Note: the PDK is modified. The flow below ran on ASAP7 with modified .lib files, in which the cells' delays, pin capacitances and power were randomly rescaled. The results are therefore not those of the original ASAP7. The other PDK files (.lef, .gds, wire RC) are unchanged.

$ cat src/rtl/imem_pkg.sv
// Shared definitions for the instruction-memory loader: memory geometry and loader FSM states.
package imem_pkg;

    localparam int IMEM_ADDR_W = 13;
    localparam int IMEM_DEPTH  = 8192;

    typedef enum logic [2:0] {
        IDLE,
        HDR0,
        HDR1,
        DATA,
        CSUM,
        DONE,
        ERR
    } loader_state_t;

endpackage

$ cat src/rtl/imem_word_packer.sv
// Packs accepted bytes little-endian into a 32-bit word and pulses word_valid
// for one cycle after the fourth byte of each word.
module imem_word_packer (
    input  logic        clk,
    input  logic        rst,
    input  logic        clear,
    input  logic [7:0]  in_byte,
    input  logic        in_valid,
    output logic [1:0]  lane,
    output logic [31:0] word,
    output logic        word_valid
);

    // The full word stays in the assembly register during the word_valid cycle;
    // the next word's first byte only overwrites it on the following edge.
    always_ff @(posedge clk or posedge rst) begin
        if (rst) begin
            lane       <= 2'd0;
            word       <= 32'd0;
            word_valid <= 1'b0;
        end else begin
            word_valid <= 1'b0;
            if (clear) begin
                lane <= 2'd0;
                word <= 32'd0;
            end else if (in_valid) begin
                word[{lane, 3'b000} +: 8] <= in_byte;
                lane                      <= lane + 2'd1;
                word_valid                <= (lane == 2'd3);
            end
        end
    end

endmodule

$ cat src/rtl/imem_loader.sv
// Byte-stream program loader: 16-bit word-count header, little-endian payload packing,
// sequential instruction-memory writes. Optional trailing XOR checksum: IMEM_LOADER_CHECKSUM_EN.
module imem_loader
    import imem_pkg::*;
#(
    parameter int ADDR_W    = IMEM_ADDR_W,
    parameter int MAX_WORDS = IMEM_DEPTH
) (
    input  logic              clk,
    input  logic              rst,
    input  logic              start,
    input  logic              in_valid,
    input  logic [7:0]        in_data,
    output logic              in_ready,
    output logic              mem_we,
    output logic [ADDR_W-1:0] mem_addr,
    output logic [31:0]       mem_wdata,
    output logic              busy,
    output logic              done,
    output logic              err,
    output logic              cpu_hold
);

`ifdef IMEM_LOADER_CHECKSUM_EN
    localparam loader_state_t AFTER_PAYLOAD = CSUM;
`else
    localparam loader_state_t AFTER_PAYLOAD = DONE;
`endif

    loader_state_t     state, state_next;
    logic [7:0]        count_lo;
    logic [15:0]       count;
    logic [15:0]       word_cnt;
    logic [ADDR_W-1:0] addr;
    logic [15:0]       hdr_count;
    logic              start_acc;
    logic              accept;
    logic              last_word;
    logic [1:0]        lane;
`ifdef IMEM_LOADER_CHECKSUM_EN
    logic [7:0]        csum;
`endif

    assign start_acc = start && (state == IDLE || state == DONE || state == ERR);
    assign accept    = in_valid && in_ready;
    assign hdr_count = {in_data, count_lo};
    assign last_word = (word_cnt + 16'd1) == count;

    imem_word_packer u_packer (
        .clk        (clk),
        .rst        (rst),
        .clear      (start_acc),
        .in_byte    (in_data),
        .in_valid   (accept && state == DATA),
        .lane       (lane),
        .word       (mem_wdata),
        .word_valid (mem_we)
    );

    always_ff @(posedge clk or posedge rst) begin
        if (rst) state <= IDLE;
        else     state <= state_next;
    end

    always_comb begin
        state_next = state;
        in_ready   = 1'b0;
        busy       = 1'b0;
        case (state)
            IDLE: if (start) state_next = HDR0;
            HDR0: begin
                in_ready = 1'b1;
                busy     = 1'b1;
                if (in_valid) state_next = HDR1;
            end
            HDR1: begin
                in_ready = 1'b1;
                busy     = 1'b1;
                if (in_valid) begin
                    if (hdr_count == 16'd0)                 state_next = AFTER_PAYLOAD;
                    else if (hdr_count > 16'(MAX_WORDS))    state_next = ERR;
                    else                                    state_next = DATA;
                end
            end
            DATA: begin
                in_ready = 1'b1;
                busy     = 1'b1;
                if (in_valid && lane == 2'd3 && last_word) state_next = AFTER_PAYLOAD;
            end
`ifdef IMEM_LOADER_CHECKSUM_EN
            CSUM: begin
                in_ready = 1'b1;
                busy     = 1'b1;
                if (in_valid) state_next = (in_data == csum) ? DONE : ERR;
            end
`endif
            DONE, ERR: if (start) state_next = HDR0;
            default: state_next = IDLE;
        endcase
    end

    // Address advances at the end of each write cycle, so mem_addr is stable while mem_we is high.
    always_ff @(posedge clk or posedge rst) begin
        if (rst) begin
            count_lo <= 8'd0;
            count    <= 16'd0;
            word_cnt <= 16'd0;
            addr     <= '0;
        end else if (start_acc) begin
            word_cnt <= 16'd0;
            addr     <= '0;
        end else begin
            if (accept && state == HDR0) count_lo <= in_data;
            if (accept && state == HDR1) count    <= hdr_count;
            if (accept && state == DATA && lane == 2'd3) word_cnt <= word_cnt + 16'd1;
            if (mem_we) addr <= addr + 1'b1;
        end
    end

`ifdef IMEM_LOADER_CHECKSUM_EN
    always_ff @(posedge clk or posedge rst) begin
        if (rst)                            csum <= 8'd0;
        else if (start_acc)                 csum <= 8'd0;
        else if (accept && state == DATA)   csum <= csum ^ in_data;
    end
`endif

    assign mem_addr = addr;
    assign done     = (state == DONE);
    assign err      = (state == ERR);
    assign cpu_hold = (state != DONE);

endmodule
$ cat config.mk
export PLATFORM = asap7
export DESIGN_NAME = imem_loader
export DESIGN_NICKNAME = d
export VERILOG_FILES = /design/src/rtl/imem_pkg.sv /design/src/rtl/imem_word_packer.sv /design/src/rtl/imem_loader.sv
export SDC_FILE = /design/constraint.sdc
export NUM_CORES = 1
export LEC_CHECK = 0
export BC_NLDM_LIB_FILES = /design/modified/asap7sc7p5t_AO_RVT_FF_nldm_211120.lib /design/modified/asap7sc7p5t_INVBUF_RVT_FF_nldm_220122.lib /design/modified/asap7sc7p5t_OA_RVT_FF_nldm_211120.lib /design/modified/asap7sc7p5t_SIMPLE_RVT_FF_nldm_211120.lib /design/modified/asap7sc7p5t_SEQ_RVT_FF_nldm_220123.lib
export BUFFER_PORTS_ARGS = -buffer_cell BUFx2_ASAP7_75t_R
export CAP_MARGIN = 20
export CORE_ASPECT_RATIO = 1.25
export CORE_MARGIN = 1
export CORE_UTILIZATION = 57
export CORNER = BC
export CTS_CLUSTER_DIAMETER = 30
export DETAILED_ROUTE_END_ITERATION = 7
export MAX_ROUTING_LAYER = M5
export PLACE_DENSITY = 0.77
export RECOVER_POWER = 100
export REMOVE_ABC_BUFFERS = 1
export SETUP_SLACK_MARGIN = 20.0
export SLEW_MARGIN = 20
export SYNTH_ARGS = -nofsm -noshare
export SYNTH_HDL_FRONTEND = slang
export SYNTH_SLANG_ARGS = --single-unit
$ cat constraint.sdc
# times in ps, capacitances in fF
create_clock -name clk -period 1370 [get_ports clk]
set_input_delay 274 -clock clk [delete_from_list [all_inputs] [get_ports clk]]
set_output_delay 274 -clock clk [all_outputs]
set_load 10 [all_outputs]
$ cat asap7_excerpts/config.mk
# Some lines of asap7/config.mk
# The design's config.mk overrides what is set with ?=.
export DONT_USE_CELLS          = *x1p*_ASAP7* *xp*_ASAP7*
export DONT_USE_CELLS          += SDF* ICG*
export IO_PLACER_H             ?= M4
export IO_PLACER_V             ?= M5
export PLACE_DENSITY ?= 0.60
export MIN_ROUTING_LAYER       ?= M2
export MIN_CLK_ROUTING_LAYER   ?= M4
export MAX_ROUTING_LAYER       ?= M7
$ cat asap7_excerpts/tech.lef
# Some lines of asap7/lef/asap7_tech_1x_201209.lef
LAYER M2
  TYPE ROUTING ;
  DIRECTION HORIZONTAL ;
  WIDTH 0.018 ;
  PITCH 0.045 0.036 ;
END M2
LAYER M3
  TYPE ROUTING ;
  DIRECTION VERTICAL ;
  PITCH 0.036 ;
  WIDTH 0.018 ;
END M3
LAYER M4
  TYPE ROUTING ;
  DIRECTION HORIZONTAL ;
  PITCH 0.048 ;
  WIDTH 0.024 ;
END M4
LAYER M5
  TYPE ROUTING ;
  DIRECTION VERTICAL ;
  PITCH 0.048 ;
  WIDTH 0.024 ;
END M5
LAYER M6
  TYPE ROUTING ;
  DIRECTION HORIZONTAL ;
  PITCH 0.064 ;
  WIDTH 0.032 ;
END M6
LAYER M7
  TYPE ROUTING ;
  DIRECTION VERTICAL ;
  PITCH 0.064 ;
  WIDTH 0.032 ;
  TYPE ROUTING ;
  DIRECTION VERTICAL ;
END M7
# Some lines of asap7/lef/asap7sc7p5t_28_R_1x_220121a.lef
SITE asap7sc7p5t
  CLASS CORE ;
  SIZE 0.054 BY 0.270 ;
END asap7sc7p5t
$ cat asap7_excerpts/setRC.tcl
# Some lines of asap7/setRC.tcl
# kohm/um and fF/um, for estimates until the routed wires are extracted.
set_layer_rc -layer M2 -resistance 4.62311E-02 -capacitance 1.84542E-01
set_layer_rc -layer M3 -resistance 3.63251E-02 -capacitance 1.53955E-01
set_layer_rc -layer M4 -resistance 2.03083E-02 -capacitance 1.89434E-01
set_layer_rc -layer M5 -resistance 1.93005E-02 -capacitance 1.71593E-01
set_layer_rc -layer M6 -resistance 1.18619E-02 -capacitance 1.76146E-01
set_layer_rc -layer M7 -resistance 1.25311E-02 -capacitance 1.47030E-01
set_wire_rc -signal -resistance 3.23151E-02 -capacitance 1.73323E-01
set_wire_rc -clock -resistance 5.13971E-02 -capacitance 1.44549E-01
$ cat asap7_excerpts/modified/cells.lib
/* Modified .lib (not the original ASAP7 values) */
/* Excerpt of the modified library that the flow read. It holds, for a selection of cell families,
   the type with the most instances after synthesis of the first run. Some cells of the worst setup
   path after layout of the first run are included. Some of that path's arcs have their delay table,
   with only the index points near the path's slews and loads. Where several tables fit an arc's
   edges, the slowest sets its delay; tables that set no delay on this path are left out. The other
   tables are samples, cut to their first index points. All files have the units and conditions of
   the first. Everything else is left out. */
/* /design/modified/asap7sc7p5t_AO_RVT_FF_nldm_211120.lib (modified) */
library (asap7sc7p5t_AO_RVT_FF_nldm_211120) {
  delay_model : table_lookup;
  capacitive_load_unit (1,ff);
  leakage_power_unit : "1pW";
  time_unit : "1ps";
  voltage_unit : "1V";
  nom_voltage : 0.77;
  lu_table_template (delay_template_7x7_x1) {
    variable_1 : input_net_transition;
    variable_2 : total_output_net_capacitance;
  }
  cell (AO21x1_ASAP7_75t_R) {
    area : 0.08748;
    leakage_power () {
      value : 44.2882;
    }
    pin (Y) {
      direction : output;
      function : "(A1 * A2) + (B)";
      max_capacitance : 46.08;
      timing () {
        related_pin : "A2";
        timing_sense : positive_unate;
        timing_type : combinational;
        cell_fall (delay_template_7x7_x1) {
          index_1 ("40, 80");
          index_2 ("1.44, 2.88");
          values ( \
            "34.9044, 40.615", \
            "43.0121, 48.9171" \
          );
        }
      }
    }
    pin (A1) {
      direction : input;
      capacitance : 0.725409;
      rise_capacitance : 0.725409;
      fall_capacitance : 0.715568;
    }
    pin (A2) {
      direction : input;
      capacitance : 0.741982;
      rise_capacitance : 0.741982;
      fall_capacitance : 0.741781;
    }
    pin (B) {
      direction : input;
      capacitance : 0.742322;
      rise_capacitance : 0.733377;
      fall_capacitance : 0.742322;
    }
  }
}
/* /design/modified/asap7sc7p5t_INVBUF_RVT_FF_nldm_220122.lib (modified) */
library (asap7sc7p5t_INVBUF_RVT_FF_nldm_211120) {
  lu_table_template (delay_template_7x7_x1) {
    variable_1 : input_net_transition;
    variable_2 : total_output_net_capacitance;
  }
  cell (BUFx2_ASAP7_75t_R) {
    area : 0.0729;
    leakage_power () {
      value : 76.5412;
    }
    pin (Y) {
      direction : output;
      function : "A";
      max_capacitance : 92.16;
      timing () {
        related_pin : "A";
        timing_sense : positive_unate;
        timing_type : combinational;
        cell_rise (delay_template_7x7_x1) {
          index_1 ("5, 10");
          index_2 ("1.44, 2.88, 5.76, 11.52");
          values ( \
            "18.0945, 21.3556, 27.1381, 38.0797", \
            "20.2687, 23.5215, 29.3076, 40.2472" \
          );
        }
      }
    }
    pin (A) {
      direction : input;
      capacitance : 0.715532;
      rise_capacitance : 0.715532;
      fall_capacitance : 0.715115;
    }
  }
  cell (INVx1_ASAP7_75t_R) {
    area : 0.04374;
    leakage_power () {
      value : 25.1145;
    }
    pin (Y) {
      direction : output;
      function : "!A";
      max_capacitance : 46.08;
      timing () {
        related_pin : "A";
        timing_sense : negative_unate;
        timing_type : combinational;
        cell_rise (delay_template_7x7_x1) {
          index_1 ("80, 160");
          index_2 ("5.76, 11.52, 23.04");
          values ( \
            "56.0365, 81.1832, 122.348", \
            "76.0235, 109.612, 159.958" \
          );
        }
      }
    }
    pin (A) {
      direction : input;
      capacitance : 0.683716;
      rise_capacitance : 0.683678;
      fall_capacitance : 0.683716;
    }
  }
}
/* /design/modified/asap7sc7p5t_OA_RVT_FF_nldm_211120.lib (modified) */
library (asap7sc7p5t_OA_RVT_FF_nldm_211120) {
  lu_table_template (delay_template_7x7_x1) {
    variable_1 : input_net_transition;
    variable_2 : total_output_net_capacitance;
  }
  power_lut_template (power_template_7x7_x1) {
    variable_1 : input_transition_time;
    variable_2 : total_output_net_capacitance;
  }
  cell (OA211x2_ASAP7_75t_R) {
    area : 0.11664;
    leakage_power () {
      value : 93.3895;
    }
    pin (Y) {
      direction : output;
      function : "(A1 * B * C) + (A2 * B * C)";
      max_capacitance : 92.16;
      internal_power () {
        related_pin : "C";
        when : "(!A1 * A2 * B)";
        rise_power (power_template_7x7_x1) {
          index_1 ("5, 10");
          index_2 ("1.44, 2.88");
          values ( \
            "0.403925, 0.414484", \
            "0.400179, 0.410381" \
          );
        }
      }
    }
    pin (A1) {
      direction : input;
      capacitance : 0.638576;
      rise_capacitance : 0.633234;
      fall_capacitance : 0.638576;
    }
    pin (A2) {
      direction : input;
      capacitance : 0.673094;
      rise_capacitance : 0.672679;
      fall_capacitance : 0.673094;
    }
    pin (B) {
      direction : input;
      capacitance : 0.51568;
      rise_capacitance : 0.51568;
      fall_capacitance : 0.507743;
    }
    pin (C) {
      direction : input;
      capacitance : 0.527768;
      rise_capacitance : 0.527768;
      fall_capacitance : 0.518188;
    }
  }
  cell (OAI21x1_ASAP7_75t_R) {
    area : 0.11664;
    pin (Y) {
      direction : output;
      function : "(!A1 * !A2) + (!B)";
      max_capacitance : 46.08;
      timing () {
        related_pin : "B";
        timing_sense : negative_unate;
        timing_type : combinational;
        when : "(!A1 * A2)";
        cell_fall (delay_template_7x7_x1) {
          index_1 ("160, 320");
          index_2 ("0.72, 1.44");
          values ( \
            "35.4823, 43.925", \
            "44.4544, 55.1161" \
          );
        }
      }
    }
    pin (A1) {
      direction : input;
      capacitance : 1.46227;
      rise_capacitance : 1.46227;
      fall_capacitance : 1.44541;
    }
    pin (A2) {
      direction : input;
      capacitance : 1.27313;
      rise_capacitance : 1.27158;
      fall_capacitance : 1.27313;
    }
    pin (B) {
      direction : input;
      capacitance : 1.62709;
      rise_capacitance : 1.62636;
      fall_capacitance : 1.62709;
    }
  }
}
/* /design/modified/asap7sc7p5t_SIMPLE_RVT_FF_nldm_211120.lib (modified) */
library (asap7sc7p5t_SIMPLE_RVT_FF_nldm_250407) {
  lu_table_template (delay_template_7x7) {
    variable_1 : input_net_transition;
    variable_2 : total_output_net_capacitance;
  }
  power_lut_template (power_template_7x7) {
    variable_1 : input_transition_time;
    variable_2 : total_output_net_capacitance;
  }
  cell (AND3x1_ASAP7_75t_R) {
    area : 0.08748;
    cell_leakage_power : 30.3067;
    leakage_power () {
      value : 30.3067;
    }
    pin (Y) {
      direction : output;
      function : "(A * B * C)";
      max_capacitance : 46.08;
      timing () {
        related_pin : "A";
        timing_sense : positive_unate;
        timing_type : combinational;
        cell_rise (delay_template_7x7) {
          index_1 ("5, 10, 20");
          index_2 ("0.72, 1.44, 2.88");
          values ( \
            "24.693, 28.7062, 35.5591", \
            "26.6616, 30.6525, 37.4947", \
            "30.5638, 34.5756, 41.4394" \
          );
        }
      }
    }
    pin (A) {
      direction : input;
      capacitance : 0.75132;
      rise_capacitance : 0.750285;
      fall_capacitance : 0.75132;
    }
    pin (B) {
      direction : input;
      capacitance : 0.704314;
      rise_capacitance : 0.704314;
      fall_capacitance : 0.691467;
    }
    pin (C) {
      direction : input;
      capacitance : 0.74223;
      rise_capacitance : 0.74223;
      fall_capacitance : 0.7285;
    }
  }
  cell (NAND2x1_ASAP7_75t_R) {
    area : 0.08748;
    cell_leakage_power : 40.1625;
    leakage_power () {
      value : 40.1625;
    }
    pin (Y) {
      direction : output;
      function : "(!A) + (!B)";
      max_capacitance : 46.08;
      timing () {
        related_pin : "B";
        timing_sense : negative_unate;
        timing_type : combinational;
        cell_rise (delay_template_7x7) {
          index_1 ("10, 20");
          index_2 ("0.72, 1.44");
          values ( \
            "13.4227, 17.0562", \
            "17.2795, 22.0848" \
          );
        }
        cell_fall (delay_template_7x7) {
          index_1 ("20, 40");
          index_2 ("5.76, 11.52, 23.04");
          values ( \
            "34.3575, 54.3694, 94.2379", \
            "43.634, 65.0095, 104.916" \
          );
        }
      }
      internal_power () {
        related_pin : "B";
        rise_power (power_template_7x7) {
          index_1 ("5, 10, 20");
          index_2 ("0.72, 1.44");
          values ( \
            "0.357409, 0.390764", \
            "0.325978, 0.354917", \
            "0.314866, 0.332178" \
          );
        }
      }
    }
    pin (A) {
      direction : input;
      capacitance : 1.40267;
      rise_capacitance : 1.40267;
      fall_capacitance : 1.3589;
    }
    pin (B) {
      direction : input;
      capacitance : 1.40471;
      rise_capacitance : 1.40262;
      fall_capacitance : 1.40471;
    }
  }
  cell (NOR2x1_ASAP7_75t_R) {
    area : 0.08748;
    cell_leakage_power : 24.3126;
    leakage_power () {
      value : 24.3126;
    }
    pin (Y) {
      direction : output;
      function : "(!A * !B)";
      max_capacitance : 46.08;
      timing () {
        related_pin : "A";
        timing_sense : negative_unate;
        timing_type : combinational;
        cell_rise (delay_template_7x7) {
          index_1 ("5, 10");
          index_2 ("0.72, 1.44");
          values ( \
            "7.89409, 10.0919", \
            "9.31204, 11.58" \
          );
        }
      }
    }
    pin (A) {
      direction : input;
      capacitance : 1.12212;
      rise_capacitance : 1.08433;
      fall_capacitance : 1.12212;
    }
    pin (B) {
      direction : input;
      capacitance : 1.13732;
      rise_capacitance : 1.13732;
      fall_capacitance : 1.1353;
    }
  }
  cell (OR3x1_ASAP7_75t_R) {
    area : 0.08748;
    cell_leakage_power : 37.8595;
    leakage_power () {
      value : 37.8595;
    }
    pin (Y) {
      direction : output;
      function : "(A) + (B) + (C)";
      max_capacitance : 46.08;
    }
    pin (A) {
      direction : input;
      capacitance : 0.849804;
      rise_capacitance : 0.849804;
      fall_capacitance : 0.848207;
    }
    pin (B) {
      direction : input;
      capacitance : 0.797143;
      rise_capacitance : 0.781898;
      fall_capacitance : 0.797143;
    }
    pin (C) {
      direction : input;
      capacitance : 0.840148;
      rise_capacitance : 0.823112;
      fall_capacitance : 0.840148;
    }
  }
  cell (OR4x1_ASAP7_75t_R) {
    area : 0.10206;
    pin (Y) {
      direction : output;
      function : "(A) + (B) + (C) + (D)";
      max_capacitance : 46.08;
      timing () {
        related_pin : "D";
        timing_sense : positive_unate;
        timing_type : combinational;
        cell_fall (delay_template_7x7) {
          index_1 ("40, 80, 160");
          index_2 ("5.76, 11.52");
          values ( \
            "81.1465, 106.191", \
            "87.8295, 113.278", \
            "99.3963, 125.024" \
          );
        }
      }
    }
    pin (A) {
      direction : input;
      capacitance : 0.854009;
      rise_capacitance : 0.854009;
      fall_capacitance : 0.851994;
    }
    pin (B) {
      direction : input;
      capacitance : 0.797739;
      rise_capacitance : 0.782787;
      fall_capacitance : 0.797739;
    }
    pin (C) {
      direction : input;
      capacitance : 0.796034;
      rise_capacitance : 0.779566;
      fall_capacitance : 0.796034;
    }
    pin (D) {
      direction : input;
      capacitance : 0.819576;
      rise_capacitance : 0.801671;
      fall_capacitance : 0.819576;
    }
  }
  cell (TIEHIx1_ASAP7_75t_R) {
    area : 0.04374;
    cell_leakage_power : 0.510259;
    leakage_power () {
      value : 0.510259;
    }
    pin (H) {
      direction : output;
      function : "1";
    }
  }
  cell (XNOR2x2_ASAP7_75t_R) {
    area : 0.16038;
    cell_leakage_power : 66.377;
    leakage_power () {
      value : 66.377;
    }
    pin (Y) {
      direction : output;
      function : "(A * B) + (!A * !B)";
      max_capacitance : 92.16;
      timing () {
        related_pin : "A";
        timing_sense : non_unate;
        timing_type : combinational;
        cell_rise (delay_template_7x7) {
          index_1 ("5, 10, 20");
          index_2 ("1.44, 2.88");
          values ( \
            "33.3838, 37.0343", \
            "35.244, 38.9032", \
            "38.4998, 42.1543" \
          );
        }
      }
    }
    pin (A) {
      direction : input;
      capacitance : 1.33116;
      rise_capacitance : 1.32327;
      fall_capacitance : 1.33116;
    }
    pin (B) {
      direction : input;
      capacitance : 1.24764;
      rise_capacitance : 1.24764;
      fall_capacitance : 1.12941;
    }
  }
}
/* /design/modified/asap7sc7p5t_SEQ_RVT_FF_nldm_220123.lib (modified) */
library (asap7sc7p5t_SEQ_RVT_FF_nldm_220123) {
  lu_table_template (delay_template_7x7) {
    variable_1 : input_net_transition;
    variable_2 : total_output_net_capacitance;
  }
  power_lut_template (passive_power_template_7x1) {
    variable_1 : input_transition_time;
  }
  cell (DFFASRHQNx1_ASAP7_75t_R) {
    area : 0.37908;
    leakage_power () {
      value : 97.2422;
    }
    pin (QN) {
      direction : output;
      function : "IQN";
      max_capacitance : 46.08;
      timing () {
        related_pin : "CLK";
        timing_sense : non_unate;
        timing_type : rising_edge;
        cell_rise (delay_template_7x7) {
          index_1 ("5, 10, 20");
          index_2 ("0.72, 1.44");
          values ( \
            "68.7157, 75.285", \
            "71.5337, 78.1219", \
            "76.5702, 83.1591" \
          );
        }
      }
    }
    pin (CLK) {
      direction : input;
      capacitance : 0.679255;
      rise_capacitance : 0.679255;
      fall_capacitance : 0.678993;
      internal_power () {
        when : "(!D * !RESETN * !SETN * !QN)";
        rise_power (passive_power_template_7x1) {
          index_1 ("5, 10, 20");
          values ( \
            "0.36795, 0.362626, 0.357469" \
          );
        }
      }
    }
    pin (D) {
      direction : input;
      capacitance : 0.841629;
      rise_capacitance : 0.841629;
      fall_capacitance : 0.83769;
    }
    pin (RESETN) {
      direction : input;
      capacitance : 1.08393;
      rise_capacitance : 1.08393;
      fall_capacitance : 1.08041;
    }
    pin (SETN) {
      direction : input;
      capacitance : 1.57202;
      rise_capacitance : 1.56885;
      fall_capacitance : 1.57202;
    }
    ff (IQN,IQNN) {
      clear : "!SETN";
      clocked_on : "CLK";
      next_state : "!D";
      preset : "!RESETN";
    }
  }
}
Results with the modified .lib:
### After elaboration in Yosys (flattened, before gate mapping)

Cells that the tools add are included.

| storage, ports and cells | value |
|---|---|
| register bits | 91 |
| latch bits | 0 |
| RAM bits | 0 |
| bits in read-only memories | 0 |
| input bits | 12 |
| output and inout port bits | 51 |
| word-level logic and storage cells | 67 |
| memories | 0 |

| operators by class | value |
|---|---|
| add/subtract/negate cells | 4 |
| multiply operators | 0 |
| div/mod/pow operators | 0 |
| order comparisons | 1 |
| equality and inequality tests | 12 |
| shift operators | 2 |
| mux-type cells | 19 |
| bitwise logic cells | 1 |
| reduce and logical (&&, ||, !) cells | 20 |

Operator list:

| cell | number |
|---|---|
| $mux 32 | 2 |
| $bwmux 32 | 1 |
| $mux 16 | 2 |
| $shift 8x7->32 const A | 1 |
| $shiftx 8x7->32 | 1 |
| $mux 13 | 2 |
| $mux 3 | 6 |
| $add 16x1->16 const B | 1 |
| $eq 16x16->1 | 1 |
| $gt 16x14->1 const B | 1 |
| $logic_not 16->1 | 1 |
| $add 13x1->13 const B | 1 |
| $pmux 3 s4 | 1 |
| $logic_and 1x1->1 | 8 |
| $neg 5->7 | 1 |
| $eq 3x2->1 const B | 2 |
| $eq 3x3->1 const B | 2 |
| $reduce_bool 2->1 | 3 |
| $reduce_or 3->1 | 2 |
| $mux 2 | 2 |
| $ne 2x1->1 const B | 2 |
| $ne 2x2->1 const B | 2 |
| $reduce_and 2->1 | 2 |
| $reduce_and 4->1 | 1 |
| 8 further kinds | 11 |

### Depth between registers and ports, before layout

Gate-level depths: netlist of the first run.

| depth | value |
|---|---|
| word-level depth | 8 |
| mapped depth | 10 |
| gate-level depth less buffers | 7 |

### Modules after synthesis

A second synthesis of the first run with hierarchy kept.

| second synthesis, totals | value |
|---|---|
| cells, all modules | 556 |
| area total of the unflattened synthesis | 77.201 sq um |

By module, submodules not included:

| module | instances | cells an instance | area each (sq um) | sequential area each (sq um) |
|---|---|---|---|---|
| imem_loader | 1 | 352 | 49.324 | 21.228 |
| imem_word_packer | 1 | 204 | 27.877 | 13.268 |

### Least setup slack after synthesis of the first run

No wires, ideal clock.

| path | value |
|---|---|
| kind | in2reg |
| start point | input in_valid |
| end point | register u_packer.word[24] |
| setup time | 29.3 ps |
| data arrival time | 594.2 ps |
| data required time | 1340.7 ps |
| setup slack | 746.5 ps |
| stages | 8 |
| path buffers | 3 |
| cells stage by stage | NAND2x1 OR4x1 BUFx2 OR2x2 BUFx3 INVx1 BUFx3 OA211x2 |

| on the way | value |
|---|---|
| word-level cells in the longest chain between the ends | 3 |

Ends and longest elaborated chain:

| item | RTL line | source |
|---|---|---|
| start, declared | imem_loader.sv:12 | `input logic in_valid,` |
| $logic_and 1x1->1 | imem_loader.sv:45 | `assign accept = in_valid && in_ready;` |
| $logic_and 1x1->1 | imem_loader.sv:54 | `.in_valid (accept && state == DATA),` |
| $reduce_bool 2->1 (no source line) | n/a |  |
| end signal, assigned by index | imem_word_packer.sv:27 | `word[{lane, 3'b000} +: 8] <= in_byte;` |
| end, declared | imem_word_packer.sv:10 | `output logic [31:0] word,` |

Every way passes these cells.
A chain may end at the register's enable or synchronous reset.

### Worst setup path after layout of the first run

| path | value |
|---|---|
| start point | input in_valid |
| end point | register word_cnt[14] |

| on the way | value |
|---|---|
| word-level cells in the longest chain between the ends | 4 |

Ends and longest elaborated chain:

| item | RTL line | source |
|---|---|---|
| $logic_and 1x1->1 | imem_loader.sv:45 |  |
| $logic_and 1x1->1 (2 in a row) | imem_loader.sv:115 | `if (accept && state == DATA && lane == 2'd3) word_cnt <= word_cnt + 16'd1;` |
| $reduce_bool 2->1 (no source line) | n/a |  |
| end signal, assigned | imem_loader.sv:115 |  |
| end, declared | imem_loader.sv:33 | `logic [15:0] word_cnt;` |

Every way passes these cells.

### The excerpt's cells in the synthesized netlist of the first run

Cells by type:

| library cell | number | area of all instances (sq um) |
|---|---|---|
| DFFASRHQNx1 | 91 | 34.496 |
| INVx1 | 69 | 3.018 |
| NAND2x1 | 62 | 5.424 |
| OA211x2 | 35 | 4.082 |
| BUFx2 | 26 | 1.895 |
| OR3x1 | 19 | 1.662 |
| AND3x1 | 18 | 1.575 |
| XNOR2x2 | 17 | 2.726 |
| AO21x1 | 16 | 1.400 |
| OAI21x1 | 14 | 1.633 |
| OR4x1 | 6 | 0.612 |
| NOR2x1 | 3 | 0.262 |
| TIEHIx1 | 1 | 0.044 |
| types not in the excerpt (28) | 123 | 14.011 |
| all cells | 500 | 72.842 |

### Worst setup path after layout of the first run, arc by arc

Loads are pin plus wire capacitance. Wire resistance can move a delay away from a plain table lookup.

| start of the path | value |
|---|---|
| kind | in2reg |
| input arrival | 274.0 ps |

Arcs:

| library cell | timing arc | edges | wire delay to the input (ps) | input transition (ps) | fanout | output load (fF) | arc delay (ps) | output arrival (ps) |
|---|---|---|---|---|---|---|---|---|
| BUFx2 | A -> Y | rise -> rise | 0.1 | 0.2 | 6 | 5.50 | 24.2 | 298.3 |
| NAND2x1 | B -> Y | rise -> fall | 0.7 | 28.1 | 7 | 6.11 | 39.2 | 338.2 |
| OR4x1 | D -> Y | fall -> fall | 0.3 | 81.8 | 9 | 8.99 | 101.7 | 440.2 |
| OR2x2 | B -> Y | fall -> fall | 1.2 | 95.8 | 20 | 26.04 | 111.8 | 553.2 |
| INVx1 | A -> Y | fall -> rise | 1.3 | 132.8 | 19 | 17.37 | 122.1 | 676.5 |
| OAI21x1 | B -> Y | rise -> fall | 2.5 | 179.9 | 1 | 0.87 | 38.4 | 717.4 |
| AO21x1 | A2 -> Y | fall -> fall | 0.1 | 54.9 | 1 | 1.56 | 38.4 | 755.8 |
| NAND2x1 | B -> Y | fall -> rise | 0.1 | 19.6 | 1 | 0.95 | 18.6 | 774.6 |

| at the end point | value |
|---|---|
| data arrival time | 774.7 ps |
| data required time | 1419.2 ps |
| setup slack | 644.6 ps |

Results with the modified .lib:
==> results of run 1 <==
[final cells by class]
| cell class | instances | area [µm²] | area share, % |
|---|---|---|---|
| Tie cell | 91 | 3.98 | 4.75 |
| Clock buffer | 12 | 2.23 | 2.66 |
| Inverter | 70 | 3.06 | 3.65 |
| Sequential cell | 91 | 34.5 | 41.1 |
| Clock inverter | 4 | 0.321 | 0.382 |
| Timing Repair Buffer | 65 | 4.74 | 5.65 |
| Tap cell | 92 | 2.68 | 3.20 |
| Multi-Input combinational cell | 304 | 32.4 | 38.6 |
[through the flow]
step / hold slack (ps) / instances / instance area (µm²)
after global placement: 80.4 / 713 / 81.4
final: 80.6 / 729 / 83.9
after CTS: 81.4 / 729 / 84.0
after global routing: 85.0 / 729 / 83.9
after detailed placement: 82.4 / 713 / 81.4
after floorplan: 77.9 / 556 / 73.9
[cell usage after synthesis]
| cell type | instances |
|---|---|
| XNOR2x2 | 17 |
| OAI22x1 | 2 |
| NAND3x1 | 1 |
| BUFx3 | 3 |
| AO32x1 | 5 |
| OA31x2 | 1 |
| OR2x4 | 1 |
| AO21x1 | 16 |
| OR3x1 | 19 |
| XNOR2x1 | 2 |
| OR5x2 | 1 |
| OR4x1 | 6 |
| AND5x1 | 2 |
| OR4x2 | 2 |
| OAI21x1 | 14 |
| DFFASRHQNx1 | 91 |
| AND2x2 | 16 |
| OR3x2 | 2 |
| AO22x1 | 2 |
| AND4x1 | 3 |
| OA211x2 | 35 |
| NOR2x1 | 3 |
| AND3x1 | 18 |
| BUFx2 | 26 |
| OA21x2 | 30 |
| BUFx4f | 1 |
| INVx2 | 1 |
| TIEHIx1 | 1 |
| OR3x4 | 2 |
| XOR2x2 | 8 |
| AO221x1 | 2 |
| BUFx6f | 4 |
| AOI21x1 | 9 |
| NOR3x1 | 2 |
| AOI211x1 | 1 |
| INVx1 | 69 |
| NAND2x1 | 62 |
| OR5x1 | 8 |
| AO21x2 | 1 |
| AOI22x1 | 1 |
| OR2x2 | 10 |
[final timing paths]
kind | from | end | slack (ps) | cells after the start
worst max-delay path | in_valid | word_cnt[14] | 645 | 8
worst min-delay path | count[6] | count[6] | 81 | 1
worst max register to register | state[2] | word_cnt[14] | 711 | 7
worst min register to register | count[6] | count[6] | 81 | 1
max in group asynchronous | rst | state[2] | 806 | 3
min in group asynchronous | rst | mem_addr[7] | 282 | 2
[kinds of logic (layout without fill, tap and decap cells)]
kind of cell	Yosys count	count (layout)	share of synthesized area, %
xor+xnor	27	27	5.98
other cells	1	91	0.0600
buf+inv	104	151	8.15
compound gates	119	119	18.3
flops	91	91	47.4
simple gates	158	158	20.2
[critical path: stages]
cell and delay [ps]:
BUFx2 24, NAND2x1 39, OR4x1 102, OR2x2 112, INVx1 122, OAI21x1 38, AO21x1 38, NAND2x1 19
[layer usage]
layer	share of wire (%)	up-vias	wire, µm
M7	0	-	0
M2	35	2795	484
M6	0	0	0
M3	53	325	746
M5	2.9	0	41
M4	9.0	43	126
M1	-	1843	-
[flip-flops by register name, summed over array words and instances (netlist names)]
name	flops
state	3
count_lo	8
u_packer.word	32
u_packer.word_valid	1
u_packer.lane	2
mem_addr	13
count	16
word_cnt	16
[where the power goes]
group	leakage (nW)	internal [mW]	switching (mW)	total, mW
Combinational	18.8	0.131	0.103	0.234
Clock	1.98	0.0598	0.0448	0.105
Sequential	4.98	0.122	0.0361	0.158
==> key figures, run 1 <==
Floorplan
  – Top Ports: 63
  – Die height: 14.6 µm
  – Die X: between 10 and 15 µm
  – Initial core utilization: 58.4%
  – Floorplan row count: 46
  – Core area: 125 µm²
  – Die ar.: 177 µm²

Global route
  – Largest net degree at the start of global routing: 49
  – Gr usage total: about 13%
  – Vias in the first global route: ~4600
  – Routing usage on M2: about a fifth
  – First-pass GRT wire length: between 2000 and 2500 µm
  – Overflow left after global routing: 0
  – M3 GRT Util: 20.9%
  – Layer with the highest usage: M2
  – Global-route M4 utilization: 2.14%

Setup path
  – CP endpoint kind: flop
  – CP required: 1419 ps
  – WS Path Type: in -> reg
  – Critical path arrival: approximately 770 ps
  – Setup crit start kind: input pin
  – Crit-path max FO: 20

STA
  – Setup Viol. Count Final: 0
  – RSZ-0062 raised after global routing: false
  – Clock skew: ~5.5 ps
  – Worst slew pin tran: about 520 ps
  – FMAX: 1.38 GHz
  – Setup tns final: 0 ps
  – Slew Limit Fails: slightly below 50
  – Max transition margin: -64.0%
  – Worst Setup Slack, final: approximately 640 ps
  – Final min period: between 700 and 800 ps
  – Final hold viol count: 0
  – Final critical-path share of the clock period: a little over half

Drt
  – Detailed Route WL: about 1400 µm
  – Total number of vias: 5006
  – Wire per inst: 1.92 µm
  – First drt pass iteration count: 5
  – Drt via density: around 6.9
  – # DRC: 0
  – Iter 0 DRT Violations: ~180
  – Routed Antenna Nets: 0

Final layout
  – Area growth syn-to-layout: 15.2%
  – Share of post-route cells with drive strength above 1: about a third
  – Filler cells: 660
  – Antenna diodes: 0
  – Final net count: between 600 and 700
  – Most frequent cells in the layout: DFFASRHQNx1, TIEHIx1, INVx1, BUFx2, NAND2x1
  – Util after Layout: 67.2%

Place
  – Port buffer count: 62
  – HPWL after detailed placement: around 1000 µm
  – Setup Slack @ Placement: roughly 570 ps
  – GPL Wtd Cong: ~0.60

Status
  – Status: finished, violations left
  – Failing checks: max-capacitance violations, max-slew violations

Power and ir drop
  – Pwr Total: around 500 µW
  – Peak VDD IR: 1.83 mV
  – Pwr Density: between 5000 and 6000 nW/µm²
  – LEAKAGE: approximately 26 nW

Clock tree
  – Clk sinks: approximately 90
  – CTS root buf: BUFx4
  – Setup bufs post-CTS: 0
  – Post-CTS Resized: 0
  – Clock transition at the registers of the reported paths: between 30 and 40 ps
  – Num CTS Buffers: 9
  – Htree depth: 3
  – CTS Buffer Depth: 2
  – Hold-fix buffers, CTS: 0
  – CTS tree: built
  – Worst-Skew Late Latency: between 70 and 80 ps

Run
  – Max-cap viol count: 1

Yosys
  – Top cells by area, synth: DFFASRHQNx1, NAND2x1, OA211x2
  – Syn_area_per_cell: 0.146 µm²
  – Seq/Total Area, Yosys: a little under half
  – Synthesized area: approximately 73 µm²
  – Post-synth top area share: between 40% and 50%
  – Yosys warns: 1
  – #FFs+latches synth: between 90 and 100
  – Distinct cell type count after synthesis: about 40
  – Area leader, netlist: DFFASRHQNx1
  – Mapped Cells: 500

Hold path
  – HP Class: reg -> reg
(Power assumes the default switching activity.)
==> run 2: changes to the inputs <==
==> constraint.sdc (replaced) <==
# times in ps, capacitances in fF
create_clock -name clk -period 760 [get_ports clk]
set_input_delay 152 -clock clk [delete_from_list [all_inputs] [get_ports clk]]
set_output_delay 152 -clock clk [all_outputs]
set_load 10 [all_outputs]
Results with the modified .lib:
==> run 2 against run 1 <==
Against the previous run: the run now ends clean; register-to-register slack got worse by 560 ps; sequential power rose by 80%; first-iteration DRC count rose by 13%; clock power increased by 38%; critical path type is now reg -> reg; largest power group unchanged.
==> key figures, run 2 (synthesis gave the netlist of run 1 again) <==
Global route
  – First-pass GRT wire length: 2280 µm (+1.2%)
  – Largest net degree at the start of global routing: 30 (-39%)
  – Vias in the first global route: 4722 (+3.3%)
  – Overflow left after global routing: 0 (unchanged)
  – Gr usage total: 13.0% (+0.33 points)

Clock tree
  – Worst-Skew Late Latency: 76 ps (about the same)
  – Post-CTS Resized: 0 (unchanged)
  – CTS tree: built
  – Htree depth: 3 (unchanged)
  – Setup bufs post-CTS: 0 (unchanged)
  – Clock transition at the registers of the reported paths: 32 ps (about the same)
  – CTS root buf: BUFx4
  – Hold-fix buffers, CTS: 0 (unchanged)
  – CTS Buffer Depth: 2 (unchanged)
  – Clk sinks: 91 (unchanged)
  – Num CTS Buffers: 9 (unchanged)

Final layout
  – Largest register by flop count: u_packer.word
  – Filler cells: 682 (+3.3%)
  – Final net count: 647 (+0.47%)
  – Area growth syn-to-layout: 14.4%
  – Final Instance Area: 83.3 µm² (-0.64%)
  – Most frequent cells in the layout: DFFASRHQNx1, TIEHIx1, INVx1, BUFx2, NAND2x1
  – Share of post-route cells with drive strength above 1: 32.7% (+0.21 points)
  – Antenna diodes: 0 (unchanged)
  – Largest registers: u_packer.word: 32 flops, count: 16 flops, word_cnt: 16 flops
  – Multi-input logic area: 32.4 µm² (unchanged)
  – Util after Layout: 66.8% (-0.43 points)
  – Max FFs per register: 32 (unchanged)
  – Register area: 34.5 µm² (unchanged)

Floorplan
  – Floorplan row count: 46 (unchanged)
  – Die height: 14.6 µm (unchanged)
  – Top Ports: 63 (unchanged)
  – Initial core utilization: 58.4% (unchanged)
  – Die ar.: 177 µm² (unchanged)
  – Core area: 125 µm² (unchanged)
  – Die X: 12.1 µm (unchanged)

Setup path
  – WS Path Type: reg -> reg
  – Crit-path max FO: 19 (-5.0%)
  – Setup crit start kind: flop
  – Worst reg2reg startpoint: state[2]
  – Slowest cell on the critical path: DFFASRHQNx1
  – Critical path arrival: 660 ps (-115 ps)
  – CP most frequent cell: NAND2x1
  – CP Cell Sequence: NAND2x1 > OR4x1 > OR2x2 > BUFx2 > NAND2x1 > AO21x1 > NAND2x1
  – Max incr delay on CP: 142 ps (+20 ps)
  – Flop-to-flop setup slack: 153 ps (-559 ps)
  – Crit path from: state[2]
  – CP endpoint kind: flop
  – CP required: 813 ps (-607 ps)

Power and ir drop
  – Clock share of power: 17.0% (-4.1 points)
  – P_sw: 329 µW (+79%)
  – Pwr Density: 10200 nW/µm² (+73%)
  – Sw Share: 38.7% (+1.6 points)
  – Int Power: 521 µW (+67%)
  – LEAKAGE: 25.2 nW (-2.2%)
  – Peak VDD IR: 2.56 mV (+39%)
  – Flop pwr share: 33.5% (+1.7 points)
  – Comb pwr share: 49.5% (+2.4 points)

STA
  – Final hold viol count: 0 (unchanged)
  – Worst slew pin tran: 229 ps (-296 ps)
  – Setup tns final: 0 ps (unchanged)
  – Final critical-path share of the clock period: 79.9%
  – Final min period: just over 600 ps
  – FMAX: ~1.6 GHz
  – Max transition margin: 28.6% (+93 points)
  – Clock skew: 6.11 ps (+0.650 ps)
  – Slew Limit Fails: 0 (-100%)
  – Setup Viol. Count Final: 0 (unchanged)
  – Min Hold Slack: 84.5 ps (+3.90 ps)
  – RSZ-0062 raised after global routing: false

Place
  – Cell area after placement: 82.1 µm² (+0.90%)
  – HPWL after detailed placement: 1030 µm (+3.1%)
  – GPL Wtd Cong: 0.617 (+3.0%)
  – Port buffer count: 62 (unchanged)

Drt
  – Detailed Route WL: 1410 µm (+1.0%)
  – Iter 0 DRT Violations: 207 (+13%)
  – Routed Antenna Nets: 0 (unchanged)
  – Drt via density: 6.88 (+0.16%)
  – Total number of vias: 5028 (+0.44%)
  – # DRC: 0 (unchanged)
  – First drt pass iteration count: 3 (-2)
  – Wire per inst: 1.93 µm (+0.73%)

Status
  – Status: finished, final reports clean

Hold path
  – HP Class: reg -> reg
  – Worst Hold Launch: count[2]

Run
  – Max-cap viol count: 0 (-1)
-- run 2: cell count changes in the layout (fill, tap and decap cells not counted), sizes merged --
cell  previous run  this run
BUF             77        79
-- run 2: per-layer routing --
metal	global-route usage, %	up-vias	wire, µm
M7	-	-	0
M6	-	0	0
M5	2.73	0	39
M4	2.74	41	116
M3	21.6	301	761
M2	21.5	2839	494
M1	-	1847	-
-- run 2: worst max-delay path, delay by kind of cell, from the launching register on --
family,cells,cell delay (ps)
AO/OA/AOI/OAI,1,50
buffers and inverters,1,68
flip-flops,1,142
AND/OR/NAND/NOR,5,318
-- run 2: worst paths after layout --
kind                                     end  depth (start not counted)
max                             word_cnt[14]                          7
min                                 count[2]                          1
max reg2reg                     word_cnt[14]                          7
min reg2reg                         count[2]                          1
max in group asynchronous  u_packer.word[23]                          4
min in group asynchronous       word_cnt[11]                          2
-- run 2: layout make-up --
| type | instances | share of cell area [%] |
|---|---|---|
| tie | 91 | 4.78 |
| timing repair buffer | 68 | 5.95 |
| inverter | 70 | 3.67 |
| clock buffer | 11 | 1.77 |
| sequential | 91 | 41.4 |
| tap | 92 | 3.22 |
| multi-input combinational | 304 | 38.8 |
| clock inverter | 4 | 0.385 |
-- run 2: power groups by stage --
stage / sequential [mW] / clock [mW] / combinational [mW]
detailed placement: 0.288 / 0 / 0.422
finish: 0.285 / 0.145 / 0.421
global route: 0.288 / 0.151 / 0.433
global placement: 0.288 / 0 / 0.417
CTS: 0.284 / 0.146 / 0.423
floorplan: 0.281 / 0 / 0.373
-- run 2: stage by stage --
stage                     power [mW]  setup slack, ps  std cells
after CTS                      0.853              156        731
after global placement         0.705              169        714
after floorplan                0.654              166        556
after global routing           0.872              133        731
after detailed placement       0.711              158        716
final                          0.850              153        731
==> run 3: changes to the inputs <==
--- a/config.mk
+++ b/config.mk
@@ -10,12 +10,12 @@
 export CAP_MARGIN = 20
 export CORE_ASPECT_RATIO = 1.25
 export CORE_MARGIN = 1
-export CORE_UTILIZATION = 57
+export CORE_UTILIZATION = 53
 export CORNER = BC
 export CTS_CLUSTER_DIAMETER = 30
 export DETAILED_ROUTE_END_ITERATION = 7
 export MAX_ROUTING_LAYER = M5
-export PLACE_DENSITY = 0.77
+export PLACE_DENSITY = 0.76
 export RECOVER_POWER = 100
 export REMOVE_ABC_BUFFERS = 1
 export SETUP_SLACK_MARGIN = 20.0
==> constraint.sdc (replaced) <==
# times in ps, capacitances in fF
create_clock -name clk -period 510 [get_ports clk]
set_input_delay 102 -clock clk [delete_from_list [all_inputs] [get_ports clk]]
set_output_delay 102 -clock clk [all_outputs]
set_load 10 [all_outputs]
Results with the modified .lib:
==> run 3 against run 2 <==
Against the previous run: the flow now finishes with violations (max-slew violations); largest cell class unchanged; power grew 50%; clock-buffer cell count shrank 2; combinational power grew 54%; final cell count grew 3.6%; sequential power grew 43%; flip-flop and latch count is the same; sequential share of layout area shrank 1.4 points; die area grew 6.4%; global-route usage shrank 0.76 points.
==> key figures, run 3 (synthesis gave the netlist of run 1 again) <==
Drt
  – Wire per inst: 1.87 µm (-3.0%)
  – Detailed Route WL: 1420 µm (+0.42%)
  – M2 wire length: 493 µm (-0.20%)
  – Total number of vias: 5138 (+2.2%)
  – Routed Antenna Nets: 0 (unchanged)
  – Drt via density: 6.79 (-1.3%)
  – M3 wire len: 759 µm (-0.26%)
  – # DRC: 0 (unchanged)
  – M4 wire length: 126 µm (+8.6%)
  – Iter 0 DRT Violations: 161 (-22%)
  – First drt pass iteration count: 5 (+2)

STA
  – Max transition margin: -27.2% (-56 points)
  – RSZ-0062 raised after global routing: false
  – Final hold viol count: 0 (unchanged)
  – Setup Viol. Count Final: 0 (unchanged)
  – Setup tns final: 0 ps (unchanged)
  – Worst slew pin tran: 407 ps (+178 ps)
  – Clock skew: 7.36 ps (+1.25 ps)
  – Final critical-path share of the clock period: 95.5% (+16 points)
  – Final min period: 487 ps (-120 ps)
  – Slew Limit Fails: 65 (+65)
  – FMAX: 2.05 GHz (+25%)
  – Min Hold Slack: 52.8 ps (-31.8 ps)
  – Worst Setup Slack, final: 22.8 ps (-130 ps)

Setup path
  – CP required: 568 ps (-245 ps)
  – CP endpoint kind: flop
  – Flop-to-flop setup slack: 23 ps (-130 ps)
  – WS Path Type: reg -> reg
  – Crit path from: mem_addr[3]
  – Worst reg2reg startpoint: mem_addr[3]
  – Critical path arrival: 545 ps (-115 ps)
  – Setup crit start kind: flop
  – Crit-path max FO: 5 (-14)

Status
  – Status: finished, violations left
  – Failing checks: max-slew violations

Floorplan
  – Top Ports: 63 (unchanged)
  – Die height: 15.1 µm (+3.2%)
  – Die X: 12.5 µm (+3.1%)
  – Die ar.: 189 µm² (+6.4%)
  – Floorplan row count: 48 (+4.3%)
  – Core area: 135 µm² (+8.3%)
  – Initial core utilization: 53.9% (-4.5 points)

Final layout
  – Most frequent cells in the layout: DFFASRHQNx1, TIEHIx1, BUFx2, INVx1, NAND2x1
  – Multi-input logic area: 32.4 µm² (unchanged)
  – Final Instance Area: 86.2 µm² (+3.4%)
  – Area growth syn-to-layout: 18.3%
  – Share of post-route cells with drive strength above 1: 35.1% (+2.4 points)
  – Register area: 34.5 µm² (unchanged)
  – Antenna diodes: 0 (unchanged)
  – Max FFs per register: 32 (unchanged)
  – Finished Layout Cells: 757 (+3.6%)
  – Filler cells: 700 (+2.6%)
  – Largest registers: u_packer.word: 32 flops, count: 16 flops, word_cnt: 16 flops
  – Final net count: 668 (+3.2%)
  – Largest register by flop count: u_packer.word

Hold path
  – HP Class: in -> reg
  – Worst Hold Launch: in_data[1]

Power and ir drop
  – Pwr Density: 14800 nW/µm² (+45%)
  – Peak VDD IR: 4.33 mV (+69%)
  – LEAKAGE: 27.6 nW (+9.5%)

Clock tree
  – CTS Buffer Depth: 2 (unchanged)
  – Clk sinks: 91 (unchanged)
  – CTS tree: built
  – Hold-fix buffers, CTS: 0 (unchanged)
  – Htree depth: 3 (unchanged)
  – Num CTS Buffers: 9 (unchanged)
  – Worst-Skew Late Latency: 78 ps (+2 ps)
  – CTS root buf: BUFx4
  – Clock transition at the registers of the reported paths: 38 ps (+6 ps)

Place
  – Setup Slack @ Placement: 32.2 ps (-126 ps)
  – HPWL after detailed placement: 1040 µm (+0.60%)
  – Cell area after placement: 83.7 µm² (+1.8%)
  – Port buffer count: 62 (unchanged)
  – GPL Wtd Cong: 0.629 (+1.9%)
  – Post-Place Cells: 740 (+3.4%)

Global route
  – First-pass GRT wire length: 2290 µm (+0.53%)
  – Vias in the first global route: 4752 (+0.64%)
  – Largest net degree at the start of global routing: 65 (+120%)
  – Overflow left after global routing: 0 (unchanged)
  – Gr usage total: 12.2% (-0.76 points)

Run
  – Max-cap viol count: 0 (unchanged)
run 3: cell types whose count changed in the layout (fill, tap and decap cells not counted), sizes merged:
| cell | delta |
|---|---|
| CKINVDC | +5 |
| INV | -2 |
| BUF | +19 |
run 3: path summary, 6_finish.rpt:
| check | depth (start not counted) | endpoint |
|---|---|---|
| max in group asynchronous | 3 | word_cnt[5] |
| setup / recovery | 6 | mem_addr[12] |
| hold reg to reg | 1 | count[6] |
| min in group asynchronous | 2 | u_packer.word[28] |
| hold / removal | 2 | count_lo[1] |
| setup reg to reg | 6 | mem_addr[12] |
run 3: stage by stage:
| stage | power, mW | utilization, % |
|---|---|---|
| 2_1_floorplan | 0.975 | - |
| 3_3_place_gp | 1.05 | 61.9 |
| 4_1_cts | 1.28 | 64.0 |
| 5_1_grt | 1.31 | 63.8 |
| 6_report | 1.28 | 63.8 |
| 3_5_place_dp | 1.06 | 61.9 |
run 3: final cells by class:
class	instances	share of cell area [%]
Inverter	70	3.57
Clock buffer	9	1.07
Tie cell	91	4.62
Sequential cell	91	40.0
Tap cell	96	3.25
Clock inverter	7	2.11
Multi-Input combinational cell	304	37.6
Timing Repair Buffer	89	7.81
run 3: worst max-delay path, cell delays in order (launching register included):
cell,delay (ps)
DFFASRHQNx1,104
OR5x1,87
OR4x1,75
OR3x1,65
OR3x1,72
OAI21x1,30
AND3x1,35
run 3: metal layers:
layer / track usage, % / up-vias / share of wire (%)
M7: - / - / 0
M3: 19.9 / 337 / 54
M1: - / 1890 / -
M2: 21.3 / 2861 / 35
M4: 2.21 / 50 / 8.9
M6: - / 0 / 0
M5: 2.41 / 0 / 2.7
run 3: timing repair:
action	CTS	global route
endpoints found under the setup margin	0	4
gates resized for setup	0	1
setup buffers	0	1
run 3: power by group:
group / leakage [nW] / internal [mW] / switching (mW) / total, mW
logic: 21.4 / 0.352 / 0.296 / 0.649
clock network: 1.19 / 0.0848 / 0.135 / 0.220
registers: 4.98 / 0.327 / 0.0812 / 0.408
